$ cat src/rtl/pipelined_barrel_shifter_if.sv
// Handshake bundle for pipelined_barrel_shifter: op request side (in_*) and
// result side (out_*), each with its own valid/ready pair.
interface pipelined_barrel_shifter_if #(
    parameter int WIDTH = 64,
    parameter int TAG_W = 4
);
    localparam int SHW = $clog2(WIDTH);

    logic             in_valid;
    logic             in_ready;
    logic [WIDTH-1:0] in_data;
    logic [SHW-1:0]   in_shamt;
    logic [1:0]       in_mode;
    logic [TAG_W-1:0] in_tag;

    logic             out_valid;
    logic             out_ready;
    logic [WIDTH-1:0] out_data;
    logic [TAG_W-1:0] out_tag;

    modport master (
        output in_valid, in_data, in_shamt, in_mode, in_tag, out_ready,
        input  in_ready, out_valid, out_data, out_tag
    );

    modport slave (
        input  in_valid, in_data, in_shamt, in_mode, in_tag, out_ready,
        output in_ready, out_valid, out_data, out_tag
    );
endinterface

$ cat src/rtl/pipelined_barrel_shifter.sv
// Pipelined logarithmic barrel shifter (SLL/SRL/SRA/ROR) with a register bank
// after every REG_EVERY log stages and per-bank valid/ready flow control.
module pipelined_barrel_shifter #(
    parameter int WIDTH     = 64,
    parameter int REG_EVERY = 2,
    parameter int TAG_W     = 4
) (
    input logic                       clk,
    input logic                       rst,
    pipelined_barrel_shifter_if.slave bus
);
    localparam int SHW = $clog2(WIDTH);
    localparam int LAT = (SHW + REG_EVERY - 1) / REG_EVERY;

    typedef enum logic [1:0] {
        MODE_SLL = 2'b00,
        MODE_SRL = 2'b01,
        MODE_SRA = 2'b10,
        MODE_ROR = 2'b11
    } mode_e;

    logic [LAT-1:0]   valid_q, valid_d;
    logic [LAT-1:0]   sign_q, sign_d;
    logic [WIDTH-1:0] data_q  [LAT];
    logic [WIDTH-1:0] data_d  [LAT];
    logic [SHW-1:0]   shamt_q [LAT];
    logic [SHW-1:0]   shamt_d [LAT];
    mode_e            mode_q  [LAT];
    mode_e            mode_d  [LAT];
    logic [TAG_W-1:0] tag_q   [LAT];
    logic [TAG_W-1:0] tag_d   [LAT];

    logic [LAT-1:0]   advance;
    logic [LAT-1:0]   up_valid;
    logic [LAT-1:0]   up_sign;
    logic [WIDTH-1:0] up_data  [LAT];
    logic [SHW-1:0]   up_shamt [LAT];
    mode_e            up_mode  [LAT];
    logic [TAG_W-1:0] up_tag   [LAT];
    logic [WIDTH-1:0] shifted  [LAT];

    function automatic logic [WIDTH-1:0] shift_stage(
        input logic [WIDTH-1:0] d,
        input int unsigned      amt,
        input mode_e            mode,
        input logic             sign
    );
        logic [WIDTH-1:0] ones;
        logic [WIDTH-1:0] res;
        ones = '1;
        case (mode)
            MODE_SLL: res = d << amt;
            MODE_SRL: res = d >> amt;
            MODE_SRA: res = (d >> amt) | (sign ? ~(ones >> amt) : '0);
            MODE_ROR: res = (d >> amt) | (d << (WIDTH - amt));
            default:  res = d;
        endcase
        return res;
    endfunction

    // Ready ripples back from the output; an empty bank always advances, which
    // is what lets bubbles collapse while the output is stalled.
    always_comb begin
        advance          = '0;
        advance[LAT-1]   = !valid_q[LAT-1] | bus.out_ready;
        for (int unsigned k = LAT - 1; k > 0; k--) begin
            advance[k-1] = !valid_q[k-1] | advance[k];
        end
    end

    always_comb begin
        up_valid[0] = bus.in_valid & advance[0];
        up_data[0]  = bus.in_data;
        up_shamt[0] = bus.in_shamt;
        up_mode[0]  = mode_e'(bus.in_mode);
        up_sign[0]  = bus.in_data[WIDTH-1];
        up_tag[0]   = bus.in_tag;
        for (int unsigned k = 1; k < LAT; k++) begin
            up_valid[k] = valid_q[k-1];
            up_data[k]  = data_q[k-1];
            up_shamt[k] = shamt_q[k-1];
            up_mode[k]  = mode_q[k-1];
            up_sign[k]  = sign_q[k-1];
            up_tag[k]   = tag_q[k-1];
        end
    end

    // Bank k owns log stages k*REG_EVERY .. (k+1)*REG_EVERY-1 (clipped at SHW).
    always_comb begin
        for (int unsigned k = 0; k < LAT; k++) begin
            shifted[k] = up_data[k];
            for (int unsigned s = 0; s < SHW; s++) begin
                if ((s / REG_EVERY) == k && up_shamt[k][s]) begin
                    shifted[k] = shift_stage(shifted[k], 32'd1 << s, up_mode[k], up_sign[k]);
                end
            end
        end
    end

    always_comb begin
        valid_d = valid_q;
        sign_d  = sign_q;
        data_d  = data_q;
        shamt_d = shamt_q;
        mode_d  = mode_q;
        tag_d   = tag_q;
        for (int unsigned k = 0; k < LAT; k++) begin
            if (advance[k]) begin
                valid_d[k] = up_valid[k];
                // Payload only moves with a real op so bubbles leave it untouched.
                if (up_valid[k]) begin
                    data_d[k]  = shifted[k];
                    shamt_d[k] = up_shamt[k];
                    mode_d[k]  = up_mode[k];
                    sign_d[k]  = up_sign[k];
                    tag_d[k]   = up_tag[k];
                end
            end
        end
    end

    always_ff @(posedge clk) begin
        if (rst) begin
            valid_q <= '0;
            sign_q  <= '0;
            for (int unsigned k = 0; k < LAT; k++) begin
                data_q[k]  <= '0;
                shamt_q[k] <= '0;
                mode_q[k]  <= MODE_SLL;
                tag_q[k]   <= '0;
            end
        end else begin
            valid_q <= valid_d;
            sign_q  <= sign_d;
            data_q  <= data_d;
            shamt_q <= shamt_d;
            mode_q  <= mode_d;
            tag_q   <= tag_d;
        end
    end

    assign bus.in_ready  = advance[0];
    assign bus.out_valid = valid_q[LAT-1];
    assign bus.out_data  = data_q[LAT-1];
    assign bus.out_tag   = tag_q[LAT-1];
endmodule

$ cat src/flat_wrapper.sv
// flat-port wrapper written by rule: the top's interface ports become plain ports
module pipelined_barrel_shifter_flat 
#(
    parameter int WIDTH     = 64,
    parameter int REG_EVERY = 2,
    parameter int TAG_W     = 4
)
  (clk, rst, bus_in_valid, bus_in_data, bus_in_shamt, bus_in_mode, bus_in_tag, bus_out_ready, bus_in_ready, bus_out_valid, bus_out_data, bus_out_tag);
  pipelined_barrel_shifter_if #(.WIDTH(WIDTH), .TAG_W(TAG_W)) bus_i ();
  input logic clk;
  input logic rst;
  input wire logic [$bits(bus_i.in_valid)-1:0] bus_in_valid;
  input wire logic [$bits(bus_i.in_data)-1:0] bus_in_data;
  input wire logic [$bits(bus_i.in_shamt)-1:0] bus_in_shamt;
  input wire logic [$bits(bus_i.in_mode)-1:0] bus_in_mode;
  input wire logic [$bits(bus_i.in_tag)-1:0] bus_in_tag;
  input wire logic [$bits(bus_i.out_ready)-1:0] bus_out_ready;
  output wire logic [$bits(bus_i.in_ready)-1:0] bus_in_ready;
  output wire logic [$bits(bus_i.out_valid)-1:0] bus_out_valid;
  output wire logic [$bits(bus_i.out_data)-1:0] bus_out_data;
  output wire logic [$bits(bus_i.out_tag)-1:0] bus_out_tag;
  assign bus_i.in_valid = bus_in_valid;
  assign bus_i.in_data = bus_in_data;
  assign bus_i.in_shamt = bus_in_shamt;
  assign bus_i.in_mode = bus_in_mode;
  assign bus_i.in_tag = bus_in_tag;
  assign bus_i.out_ready = bus_out_ready;
  assign bus_in_ready = bus_i.in_ready;
  assign bus_out_valid = bus_i.out_valid;
  assign bus_out_data = bus_i.out_data;
  assign bus_out_tag = bus_i.out_tag;
  pipelined_barrel_shifter #(.WIDTH(WIDTH), .REG_EVERY(REG_EVERY), .TAG_W(TAG_W)) u_core (.clk(clk), .rst(rst), .bus(bus_i));
endmodule
$ cat config.mk
export PLATFORM = ihp-sg13g2
export DESIGN_NAME = pipelined_barrel_shifter_flat
export DESIGN_NICKNAME = d
export VERILOG_FILES = /design/src/rtl/pipelined_barrel_shifter_if.sv /design/src/rtl/pipelined_barrel_shifter.sv /design/src/flat_wrapper.sv
export SDC_FILE = /design/constraint.sdc
export NUM_CORES = 1
export LEC_CHECK = 0
export ABC_CLOCK_PERIOD_IN_PS = 1300
export BUFFER_PORTS_ARGS = -buffer_cell sg13g2_buf_2
export CAP_MARGIN = 0
export CORE_UTILIZATION = 57
export CTS_CLUSTER_SIZE = 4
export DETAILED_ROUTE_END_ITERATION = 10
export MAX_ROUTING_LAYER = Metal4
export PLACE_DENSITY = 0.8
export SYNTH_ARGS = -nofsm -noshare
export SYNTH_HDL_FRONTEND = slang
export SYNTH_SLANG_ARGS = --single-unit
$ cat constraint.sdc
create_clock -name clk -period 1.3 [get_ports clk]
set_clock_uncertainty 0.15 [all_clocks]
set_input_delay 0.13 -clock clk [delete_from_list [all_inputs] [get_ports clk]]
set_output_delay 0.13 -clock clk [all_outputs]
set_load 0.01 [all_outputs]
Word level (Yosys, flattened, before mapping)
Index checks and enable logic that the tools add are counted.
{ "word_totals": {"register_bits": 225, "in_bits": 80, "out_inout_bits": 70, "elab_cells": 67} }
{ "op_classes": {"eq_ne": 9, "mux": 18, "bitwise": 16, "n_reduce_logical": 9} }
{ "ops": {"columns": ["op", "count"], "rows": [
  ["one-hot mux 64 bit (4 select lines)", 6],
  ["2-to-1 mux 64 bit", 12],
  ["bitwise OR 32 x 64 -> 64 bit", 2],
  ["bitwise OR 48 x 64 -> 64 bit", 2],
  ["bitwise OR 56 x 64 -> 64 bit", 2],
  ["bitwise OR 60 x 64 -> 64 bit", 2],
  ["bitwise OR 62 x 64 -> 64 bit", 2],
  ["bitwise OR 63 x 64 -> 64 bit", 2],
  ["== test 2 bit (second input constant)", 6],
  ["== test 2 x 1 -> 1 bit (second input constant)", 3],
  ["logical NOT 2 bit", 3],
  ["AND reduction 2 bit", 3],
  ["logical NOT 1 bit", 3],
  ["bitwise OR 1 bit", 3],
  ["bitwise AND 1 bit", 1]
]} }

Logic depth before layout (Yosys ltp)
Gate-level depths: netlist of run 1.
{ "depth": {"depth_word": 7, "ltp_mapped": 10} }

Worst setup path before layout of run 1
Ideal clock, no wire load.
{ "synth_path": {"kind": "reg2reg", "startpoint": "reg u_core.mode_q[5] in the netlist's numbering", "endpoint": "reg u_core.data_q[114] in the netlist's numbering", "setup_time_ps": 125, "t_arrival_ps": 1008, "required_ps": 1025, "slack_ps": 17, "stages_incl_launch_ff": 10, "synth_period_minus_slack_ps": 1283, "path_cell_list": "dfrbpq_1 -> buf_8 -> or2_1 -> buf_8 -> buf_16 -> buf_16 -> buf_16 -> mux2_1 -> a221oi_1 -> a21oi_1"} }
{ "synth_via": {"elab_chain_cells": 6} }
{ "synth_lines": {"columns": ["item", "line_no", "rtl"], "rows": [
  ["start, declared", "pipelined_barrel_shifter.sv:28", "mode_e mode_q [LAT];"],
  ["start signal, assigned", "pipelined_barrel_shifter.sv:137", "mode_q <= mode_d;"],
  ["== test 2 bit, or another cell as far along", "pipelined_barrel_shifter.sv:51", "case (mode)"],
  ["one-hot mux 64 bit (4 select lines)", "pipelined_barrel_shifter.sv:51", null],
  ["2-to-1 mux 64 bit", "pipelined_barrel_shifter.sv:93", "if ((s / REG_EVERY) == k && up_shamt[k][s]) begin"],
  ["bitwise OR 56 x 64 -> 64 bit, on equally long branches", "pipelined_barrel_shifter.sv:55, pipelined_barrel_shifter.sv:54", null],
  ["one-hot mux 64 bit (4 select lines)", "pipelined_barrel_shifter.sv:51", null],
  ["2-to-1 mux 64 bit (*)", "pipelined_barrel_shifter.sv:93", null],
  ["end signal, assigned", "pipelined_barrel_shifter.sv:135", "data_q <= data_d;"],
  ["end, declared", "pipelined_barrel_shifter.sv:24", "logic [WIDTH-1:0] data_q [LAT];"]
]} }
Mark *: on every way between the ends. The rest lies on a longest branch, timed or not.
A chain may end at the register's enable or synchronous reset.

Worst setup path in the final report of run 1
{ "layout_path": {"startpoint": "reg u_core.shamt_q[14] in the netlist's numbering", "endpoint": "reg u_core.data_q[125] in the netlist's numbering"} }
{ "layout_via": {"elab_chain_cells": 4} }
{ "layout_lines": {"columns": ["item", "line_no", "rtl"], "rows": [
  ["start, declared", "pipelined_barrel_shifter.sv:26", "logic [SHW-1:0] shamt_q [LAT];"],
  ["start signal, assigned", "pipelined_barrel_shifter.sv:136", "shamt_q <= shamt_d;"],
  ["2-to-1 mux 64 bit (*)", "pipelined_barrel_shifter.sv:93", null],
  ["bitwise OR 56 x 64 -> 64 bit", "pipelined_barrel_shifter.sv:55", "MODE_ROR: res = (d >> amt) | (d << (WIDTH - amt));"],
  ["one-hot mux 64 bit (4 select lines)", "pipelined_barrel_shifter.sv:51", null],
  ["2-to-1 mux 64 bit (*)", "pipelined_barrel_shifter.sv:93", null]
]} }
Marks and branches as above.

==> results of run 1 <==
-- worst max-delay path, stage by stage (launching register included) --
cell and delay, ps:
dfrbpq_2 240, buf_8 110, buf_16 80, buf_2 100, and2_1 160, a22oi_1 170
and3_1 140, nor3_1 180
-- flip-flops by register name, indices dropped and copies added (netlist names) --
register / count
u_core.data_q: 128
u_core.mode_q: 4
u_core.valid_q: 3
u_core.bus.out_tag: 4
u_core.shamt_q: 6
u_core.sign_q: 2
u_core.bus.out_data: 64
u_core.tag_q: 8
-- layer usage --
layer | vias up | wire (um) | GRT usage
Metal2 | 10200 | 47200 | 0.371
Metal3 | 2391 | 43300 | 0.223
Metal5 | - | 0 | -
Metal4 | 0 | 16900 | 0.0236
Metal1 | 9539 | - | -
-- cell usage in the layout, fill, tap and decap left out, types with 3 or more instances in the layout --
master,n
nor2_1,240
mux4_1,82
nand3b_1,3
dfrbpq_1,212
a21oi_2,54
buf_1,270
inv_1,89
dlygate4sd3_1,16
nand2_1,198
a22oi_1,52
nor3_1,44
and3_1,7
o21ai_1,276
and2_1,5
buf_2,251
nor3_2,18
dfrbpq_2,7
nand3_1,102
nand4_1,4
a221oi_1,129
a21oi_1,82
nand2b_1,5
mux2_1,172
tiehi,219
and2_2,4
nand2_2,38
a21o_1,52
nor2_2,16
nor2b_2,3
nor2b_1,18
buf_16,110
buf_4,44
or2_1,5
buf_8,123
-- area by class of cell --
class | count | area, um^2
clock buffers | 65 | 2750
fillers | 2134 | 14200
flip-flops and latches | 219 | 10700
inverters | 91 | 504
multi-input cells | 1620 | 19500
tie cells | 219 | 1590
clock inverters | 1 | 5.44
repair buffers | 750 | 10300
-- synthesized netlist by cell type, types with 41 or more instances --
cell type / n
a21oi_1: 128
nand3_1: 102
mux2_1: 174
nand2_1: 233
dfrbpq_1: 219
buf_1: 266
nor2_1: 254
inv_1: 89
mux4_1: 82
o21ai_1: 276
buf_2: 92
a221oi_1: 129
nor3_1: 62
a21o_1: 52
buf_4: 41
a22oi_1: 52
-- power by group through the flow --
stage | clock (mW) | combinational [mW] | sequential, mW
after detailed placement | 0 | 3.41 | 10.1
final | 9.50 | 4.24 | 10.1
after global placement | 0 | 3.29 | 10.1
after global routing | 9.73 | 4.44 | 10.1
after CTS | 9.38 | 3.59 | 10.0
after floorplan | 0 | 2.60 | 9.78
-- through the flow --
| step | area (um^2) | hold slack, ps | worst slack, ps |
|---|---|---|---|
| finish | 45400 | 31.1 | -207 |
| global route | 45400 | 24.0 | -237 |
| CTS | 42600 | 0.459 | -68.2 |
| detailed placement | 38900 | 142 | -432 |
| global placement | 38800 | 134 | -153 |
| floorplan | 36200 | 83.3 | 17.0 |
-- worst min path at each step --
stage / depth (start not counted) / from / slack, ps / to
floorplan: 2 / bus_in_valid / 80 / u_core.valid_q[0]
global placement: 2 / u_core.tag_q[6] / 130 / u_core.bus.out_tag[2]
detailed placement: 2 / u_core.tag_q[8] / 140 / u_core.tag_q[4]
CTS: 5 / bus_in_data[54] / 0.5 / u_core.data_q[183]
global route: 5 / bus_in_data[30] / 20 / u_core.data_q[158]
finish: 5 / bus_in_data[48] / 30 / u_core.data_q[175]
-- cell families (layout without fill, tap and decap cells) --
kind of cell,Yosys count,count (layout)
multiplexers,256,256
AND/OR/NAND/NOR,718,718
AO/OA/AOI/OAI,645,645
XOR/XNOR,1,1
buffers and inverters,535,907
flip-flops,219,219
other,1,219
-- repair_timing --
action	4_1_cts	5_1_grt
pin swaps	81	200
hold buffers	18	0
endpoints found under the hold margin	17	0
gates resized for setup	93	279
endpoints found under the setup margin	131	207
setup buffers	17	62
==> results.cfg, run 1 <==
[status]
status = complete, but fails checks
violations = setup timing

[timing]
hold_viol = 0
worst_slack_ps = -207
final_max_slew_viol_count = 0
layout_min_cycle_time_ps = 1510
worst_pin_slew_ps = 411
rsz0062_at_grt = yes
fanout_violations = 0
setup_viol = 171
fmax_mhz = 663
post-route-period-util = 1.16
max_slew_margin = 0.836
fin_tns_setup_ps = -10080

[clocking]
cts_tree = done
clk_transition_reported_paths_ps = 20
htree_levels = 3
cts.path.max_buffers = 3
cts-root-buf = buf_8
worstSkewPairLatency_ps = 340
cts.sinks = 219
numCtsBuffers = 64

[critical_path]
required_ps = 1310
cp_max_fo = 8
cp.arrival_ps = 1510
crit_path_end = u_core.data_q[125]
reg2reg_to = u_core.data_q[125]
critPathCaptureType = register
r2r_start = u_core.shamt_q[14]
path_class = register to register
worstSetupStartpoint = u_core.shamt_q[14]
rr_worst_depth = 7
rrSetupSlack_ps = -210
start_kind = register

[grt]
grt_pass1_vias = 19800
grt-ovfl-total = 0
grt_max_degree = 9
grt_pass1_wl_um = 142000
grt_usage = 0.207
antenna_found_initial = 0

[yosys]
synth_comb_area_leader = compound AO/OA/AOI/OAI gates
synth_compound_area_frac = 0.198
ys_seq_elements = 219
seq_area_frac_synth = 0.309
syn_area_um2 = 34700
yosysTopAreaCell = dfrbpq_1
yosys.area_share.simple = 0.165
syn_inst = 2375
synthXorXnorAreaFrac = 0.000419
synth_area_leaders = dfrbpq_1, mux2_1, mux4_1, o21ai_1, buf_1
ys_types = 34
netlist.area_leader.share = 0.309
synth_ff_type = dfrbpq_1
yosysWarnings = 1
synth_area_per_cell_um2 = 14.6
muxShareOfSynthArea = 0.181

[drt]
vias_per_cell = 7.46
wl_um = 107000
postRouteAntennaNets = 0
dr.pass1.iters = 5
drtIter0Drc = 2818
vias = 22100
route.detailed.drc = 0
avgRoutedWirePerCell_um = 36.2

[flow_run]
max_cap_violations = 0

[floorplan]
floorplan.tapcells = 0
io_pins = 150
fp.dieW_um = 282
rows = 64
start_util = 0.582
die_h_um = 282
core-area_um2 = 59600
dieArea_um2 = 79300

[final_layout]
layout.nets = 3045
n_antenna_cell = 0
syn_to_final_growth_pct = 30.9
finalCoreUtilization = 0.762
drive_gt1_frac = 0.228
finalNonFillerCells = 2965

[worst_hold_path]
hold_path.class = input pin to register

[placement]
hpwlAfterDp_um = 71200
port_buffers = 149
gp_congestion = 0.744
dp.cells = 2811

[pwr]
fin_total_pwr_mw = 23.8
seq_power_share = 0.424
cellLeakagePower_nw = 1390
power_density_nw_per_um2 = 525
power_frac_comb = 0.178
clockPowerShare = 0.399
p_int_mw = 18.4
p_sw_frac = 0.226
ir_drop_mv = 16.4
p_switching_mw = 5.39
Note: power is estimated with default switching activity, not from simulation.
==> run 2, diff against run 1 <==
--- a/config.mk
+++ b/config.mk
@@ -5,14 +5,15 @@
 export SDC_FILE = /design/constraint.sdc
 export NUM_CORES = 1
 export LEC_CHECK = 0
+export ABC_AREA = 1
 export ABC_CLOCK_PERIOD_IN_PS = 1300
 export BUFFER_PORTS_ARGS = -buffer_cell sg13g2_buf_2
 export CAP_MARGIN = 0
-export CORE_UTILIZATION = 57
+export CORE_UTILIZATION = 56
 export CTS_CLUSTER_SIZE = 4
 export DETAILED_ROUTE_END_ITERATION = 10
 export MAX_ROUTING_LAYER = Metal4
-export PLACE_DENSITY = 0.8
+export PLACE_DENSITY = 0.79
 export SYNTH_ARGS = -nofsm -noshare
 export SYNTH_HDL_FRONTEND = slang
 export SYNTH_SLANG_ARGS = --single-unit
==> run 2 against run 1 <==
Net effect:
- critical endpoint is now u_core.bus.out_data[33]
- routed wire length is 12% higher
- power is 5.7% higher
- highest routed layer unchanged
- critical path depth is 3 higher
- setup slack worse by 210 ps
- die area is 7.5% lower
- cell count is 15% higher
- core utilization is 6.4 points higher
- fmax is 12% lower
- sequential share of layout area is 0.078 points lower
- the run still ends with setup timing unresolved
- final area is 0.33% higher
- sequential power hardly changed
==> results.cfg, run 2 <==
[timing]
fin_tns_setup_ps = -29590
worst_pin_slew_ps = 319
final_max_slew_viol_count = 0
rsz0062_at_grt = yes
worst_slack_ps = -414
hold_viol = 0
post-route-period-util = 1.32
max_slew_margin = 0.873
fmax_mhz = 583
layout_min_cycle_time_ps = 1710
setup_viol = 182
fanout_violations = 0

[critical_path]
start_kind = register
crit_slowest_cell = dfrbpq_2
required_ps = 1340
critical-path-max-stage-delay_ps = 190
crit_top_cell = o21ai_1
path_class = register to register
cp.arrival_ps = 1750
critPathCaptureType = register
crit_chain = nor2_2 -> buf_2 -> inv_4 -> buf_1 -> nand2_2 -> nand3_1 -> o21ai_1 -> inv_1 -> o21ai_1 -> a21oi_1
cp_max_fo = 8
worst-path-buf-inv = 4
cp_top_family = compound AO/OA/AOI/OAI gates
r2r_start = u_core.mode_q[3]
worstSetupStartpoint = u_core.mode_q[3]

[drt]
drtIter0Drc = 3396
avgRoutedWirePerCell_um = 35.1
postRouteAntennaNets = 0
route.detailed.drc = 0
vias_per_cell = 7.14
dr.pass1.iters = 6
vias = 24400
wl_um = 120000

[floorplan]
start_util = 0.565
dieArea_um2 = 73400
floorplan.tapcells = 0
io_pins = 150
rows = 62
core-area_um2 = 55100
die_h_um = 271
fp.dieW_um = 271

[final_layout]
drive_gt1_frac = 0.307
layout.nets = 3500
layout_commonest_cell = o21ai_1
nFillCells = 1704
n_antenna_cell = 0
ff_latch_area_um2 = 10700
top_register = u_core.data_q
syn_to_final_growth_pct = 46.1
final_cell_mix = o21ai_1, buf_1, nand2_1
multi_input_area_um2 = 18100
largest_reg_flops = 128

[placement]
port_buffers = 149
gp_congestion = 0.728
hpwlAfterDp_um = 64200

[grt]
grt_max_degree = 9
grt-ovfl-total = 0
grt_pass1_wl_um = 140000
antenna_found_initial = 0
grt_usage = 0.220
grt_pass1_vias = 20100

[pwr]
clockPowerShare = 0.386
p_int_mw = 18.7
seq_power_share = 0.398
power_frac_comb = 0.215
power_density_nw_per_um2 = 554
p_switching_mw = 6.48
cellLeakagePower_nw = 1140
p_sw_frac = 0.257
fin_total_pwr_mw = 25.2
ir_drop_mv = 29.3

[yosys]
netlist.area_leader.share = 0.344
syn_area_um2 = 31200
synth_area_leaders = dfrbpq_1, o21ai_1, nand2_1, nor2_1, a21oi_1
ys_types = 24
seq_area_frac_synth = 0.344
synth_ff_type = dfrbpq_1
yosysWarnings = 1
synth_area_per_cell_um2 = 12.1
yosysTopAreaCell = dfrbpq_1
syn_inst = 2570
synth.most_common_cell = o21ai_1
ys_top_cells_by_count = o21ai_1, nand2_1, nor2_1
ys_seq_elements = 219

[worst_hold_path]
hold_start = bus_in_shamt[1]
hold_path.class = input pin to register

[clocking]
numCtsBuffers = 64
cts_tree = done
worstSkewPairLatency_ps = 350
htree_levels = 3
cts.sinks = 219
cts-root-buf = buf_8
cts.path.max_buffers = 3
clk_transition_reported_paths_ps = 20

[flow_run]
max_cap_violations = 0

[status]
status = complete, but fails checks
violations = setup timing
## run 2: cell types whose count changed after synthesis, sizes merged, moves of 129 or more
cell / previous run / this run
nand2: 236 / 424
a221oi: 129 / 0
mux2: 174 / 0
o21ai: 276 / 458
nor2: 256 / 429
nand2b: 6 / 137
buf: 444 / 288
## run 2: metrics by stage
step | worst slack [ps] | instance area [um^2] | hold WS (ps) | instances | utilization
5_1_grt | -424 | 45500 | 80.8 | 3420 | 0.826
3_3_place_gp | -145 | 36600 | 126 | 3181 | 0.664
2_1_floorplan | 145 | 32700 | 32.7 | 2788 | -
3_5_place_dp | -186 | 36600 | 131 | 3185 | 0.665
6_report | -414 | 45500 | 63.2 | 3420 | 0.826
4_1_cts | -129 | 42100 | 42.1 | 3347 | 0.764
## run 2: final timing paths
| path | to | slack (ps) | cells past startpoint |
|---|---|---|---|
| min reg2reg | u_core.valid_q[2] | 150 | 2 |
| max | u_core.bus.out_data[33] | -410 | 10 |
| min | u_core.data_q[128] | 60 | 6 |
| max reg2reg | u_core.bus.out_data[33] | -410 | 10 |
## run 2: worst reg2reg max path, stage by stage, from the launching register on
cell and delay (ps):
dfrbpq_2 190, nor2_2 170, buf_2 140, inv_4 50, buf_1 90, nand2_2 40, nand3_1 120, o21ai_1 160
inv_1 110, o21ai_1 180, a21oi_1 170
## run 2: layout make-up
cell class                 count  share of cell area
clock inverter                 1            0.000120
timing repair buffer         854               0.253
multi-input combinational   1933               0.398
clock buffer                  65              0.0605
tie                          219              0.0349
inverter                     129              0.0178
sequential                   219               0.236
## run 2: what timing repair did
item                       4_1_cts  5_1_grt
hold buffers                    15        0
hold endpoints to repair        16        0
setup endpoints to repair      133      208
setup buffers                   94      102
pin swaps                      129      271
resized for setup              309      386
## run 2: cells by family after synthesis
logic type	count (synthesis)	synth area share
buf+inv	417	0.127
compound gates	710	0.210
simple gates	1223	0.319
other cells	1	0.000233
flops	219	0.344
## run 2: power by group through the flow
stage	Combinational [mW]	Clock [mW]	Sequential, mW
after floorplan	2.32	0	9.87
after global placement	3.45	0	9.99
after detailed placement	3.55	0	10.0
after CTS	4.10	9.31	9.95
after global routing	5.64	9.90	10.0
final	5.43	9.73	10.0
## run 2: per-layer routing
layer | wire, um | GRT usage | part of all wire | vias up
Metal5 | 0 | - | 0 | -
Metal4 | 26500 | 0.0348 | 0.22 | 0
Metal3 | 44400 | 0.220 | 0.37 | 3271
Metal2 | 49000 | 0.407 | 0.41 | 11100
Metal1 | - | - | - | 10100
==> run 3, diff against run 2 <==
--- a/config.mk
+++ b/config.mk
@@ -7,11 +7,11 @@
 export LEC_CHECK = 0
 export ABC_AREA = 1
 export ABC_CLOCK_PERIOD_IN_PS = 1300
-export BUFFER_PORTS_ARGS = -buffer_cell sg13g2_buf_2
 export CAP_MARGIN = 0
-export CORE_UTILIZATION = 56
+export CORE_UTILIZATION = 59
 export CTS_CLUSTER_SIZE = 4
 export DETAILED_ROUTE_END_ITERATION = 10
+export DONT_BUFFER_PORTS = 1
 export MAX_ROUTING_LAYER = Metal4
 export PLACE_DENSITY = 0.79
 export SYNTH_ARGS = -nofsm -noshare
==> run 3 against run 2 <==
Net effect:
- clock power is 2.7% lower
- the run ends with hold timing, fanout limit, setup timing unresolved
- cell count decreased by 5.6%
- largest power group unchanged
- register-to-register slack better by 200 ps
==> results.cfg, run 3 (synthesis gave the netlist of run 2 again) <==
[status]
status = complete, but fails checks
violations = hold timing, fanout limit, setup timing

[clocking]
cts_tree = done
htree_levels = 3
worstSkewPairLatency_ps = 340
numCtsBuffers = 64
cts-root-buf = buf_8
clk_transition_reported_paths_ps = 20
cts.sinks = 219
cts.path.max_buffers = 3

[pwr]
fin_total_pwr_mw = 24.2
clockPowerShare = 0.392
p_switching_mw = 5.79
power_density_nw_per_um2 = 567
cellLeakagePower_nw = 1040
ir_drop_mv = 19.8
p_sw_frac = 0.239
p_int_mw = 18.4
seq_power_share = 0.415
power_frac_comb = 0.193

[grt]
metal2_usage = 0.397
grtUsagemetal3 = 0.212
grt-ovfl-total = 0
grt_usage = 0.210
antenna_found_initial = 0
grt_pass1_wl_um = 128000
grt_busiest_layer = Metal2
grt_pass1_vias = 18600
use_metal4 = 0.0216
grt_max_degree = 119

[floorplan]
rows = 60
fp.dieW_um = 265
io_pins = 150
dieArea_um2 = 70100
die_h_um = 265
core-area_um2 = 52000
start_util = 0.599
floorplan.tapcells = 0

[final_layout]
nFillCells = 1766
syn_to_final_growth_pct = 36.8
top_register = u_core.data_q
drive_gt1_frac = 0.252
finalNonFillerCells = 3228
largest_reg_flops = 128
layout_commonest_cell = o21ai_1
n_antenna_cell = 0
layout.nets = 3308
fin_area_um2 = 42600
finalCoreUtilization = 0.820
final_cell_mix = o21ai_1, nand2_1, buf_1

[placement]
place_area_um2 = 34800
gp_congestion = 0.702
dp.cells = 3016
port_buffers = 0
hpwlAfterDp_um = 62900
post-place-ws_ps = -214

[timing]
fmax_mhz = 661
fanout_violations = 1
setup_viol = 125
post-route-period-util = 1.16
worst_slack_ps = -212
final_max_slew_viol_count = 0
layout_min_cycle_time_ps = 1510
worst_pin_slew_ps = 341
fin_tns_setup_ps = -10800
hold_viol = 3
rsz0062_at_grt = yes
max_slew_margin = 0.864
whs_ps = -9.09

[drt]
wl_metal3_um = 38000
wirelength_metal2_um = 46200
route.detailed.drc = 0
avgRoutedWirePerCell_um = 31.5
drtIter0Drc = 2574
vias_per_cell = 6.87
wl_metal4_um = 17400
dr.pass1.iters = 5
postRouteAntennaNets = 0
wl_um = 102000
vias = 22200

[flow_run]
max_cap_violations = 0

[critical_path]
required_ps = 1360
path_class = register to register
cp_max_fo = 8
rrSetupSlack_ps = -210
start_kind = register
r2r_start = u_core.mode_q[2]
cp.arrival_ps = 1570
reg2reg_to = u_core.bus.out_data[8]
critPathCaptureType = register
rr_worst_depth = 11

[worst_hold_path]
hold_path.class = input pin to register
hold_path_end = u_core.data_q[154]
whs_path_depth = 4
hold_start = bus_in_data[26]
[run 3: changes by cell type in the layout (fill, tap and decap cells not counted), moves of 2 or more]
cell           change
buf_1             -36
buf_4              -6
inv_2              +2
dlygate4sd3_1     +38
a21oi_2           -11
buf_8             -29
buf_2            -136
nor3_1             +3
a21oi_1           +11
nor2_2            -30
inv_1              -2
nor3_2             -3
nor2_1            +30
buf_16            -23
[run 3: what timing repair did]
action                                  in CTS  in global routing
gates resized for setup                    184                367
endpoints found under the hold margin       83                 48
setup buffers                               39                 81
cloned                                       0                  0
hold buffers                                43                 12
pin swaps                                   82                232
endpoints found under the setup margin     129                175
[run 3: how the worst max path moves through the flow]
stage	start	end	slack [ps]	cells past startpoint
after global routing	u_core.mode_q[5]	u_core.data_q[126]	-250	10
final	u_core.mode_q[2]	u_core.bus.out_data[8]	-210	11
after CTS	u_core.mode_q[5]	u_core.data_q[116]	-90	11
after detailed placement	u_core.valid_q[1]	u_core.data_q[91]	-210	12
after floorplan	u_core.mode_q[4]	u_core.data_q[75]	150	11
after global placement	u_core.mode_q[4]	u_core.data_q[73]	-180	10
[run 3: area by class of cell]
type,instances,area (um^2),share of cell area
Multi-Input combinational cell,1933,17900,0.420
Sequential cell,219,10700,0.252
Timing Repair Buffer,662,8820,0.207
Clock buffer,65,2750,0.0645
Tie cell,219,1590,0.0373
Inverter,129,820,0.0192
Clock inverter,1,5.44,0.000128
[run 3: power groups by stage]
stage,Clock (mW),Sequential (mW),Combinational [mW]
floorplan,0,9.87,2.32
global placement,0,10.0,3.12
detailed placement,0,10.1,3.22
CTS,9.32,10.0,3.64
global route,9.72,10.1,4.91
finish,9.47,10.0,4.65
[run 3: metal layers]
layer / vias up / part of all wire
Metal4: 0 / 0.17
Metal2: 10100 / 0.45
Metal1: 9686 / -
Metal5: - / 0
Metal3: 2365 / 0.37
[run 3: worst max-delay path, stage by stage (launching register included)]
cell and delay (ps):
dfrbpq_2 200, nor2_2 80, buf_8 110, inv_8 40, buf_16 80, buf_16 80, buf_8 70, a22oi_1 260
buf_1 160, nor2_2 40, nor2_2 60, a21oi_2 60
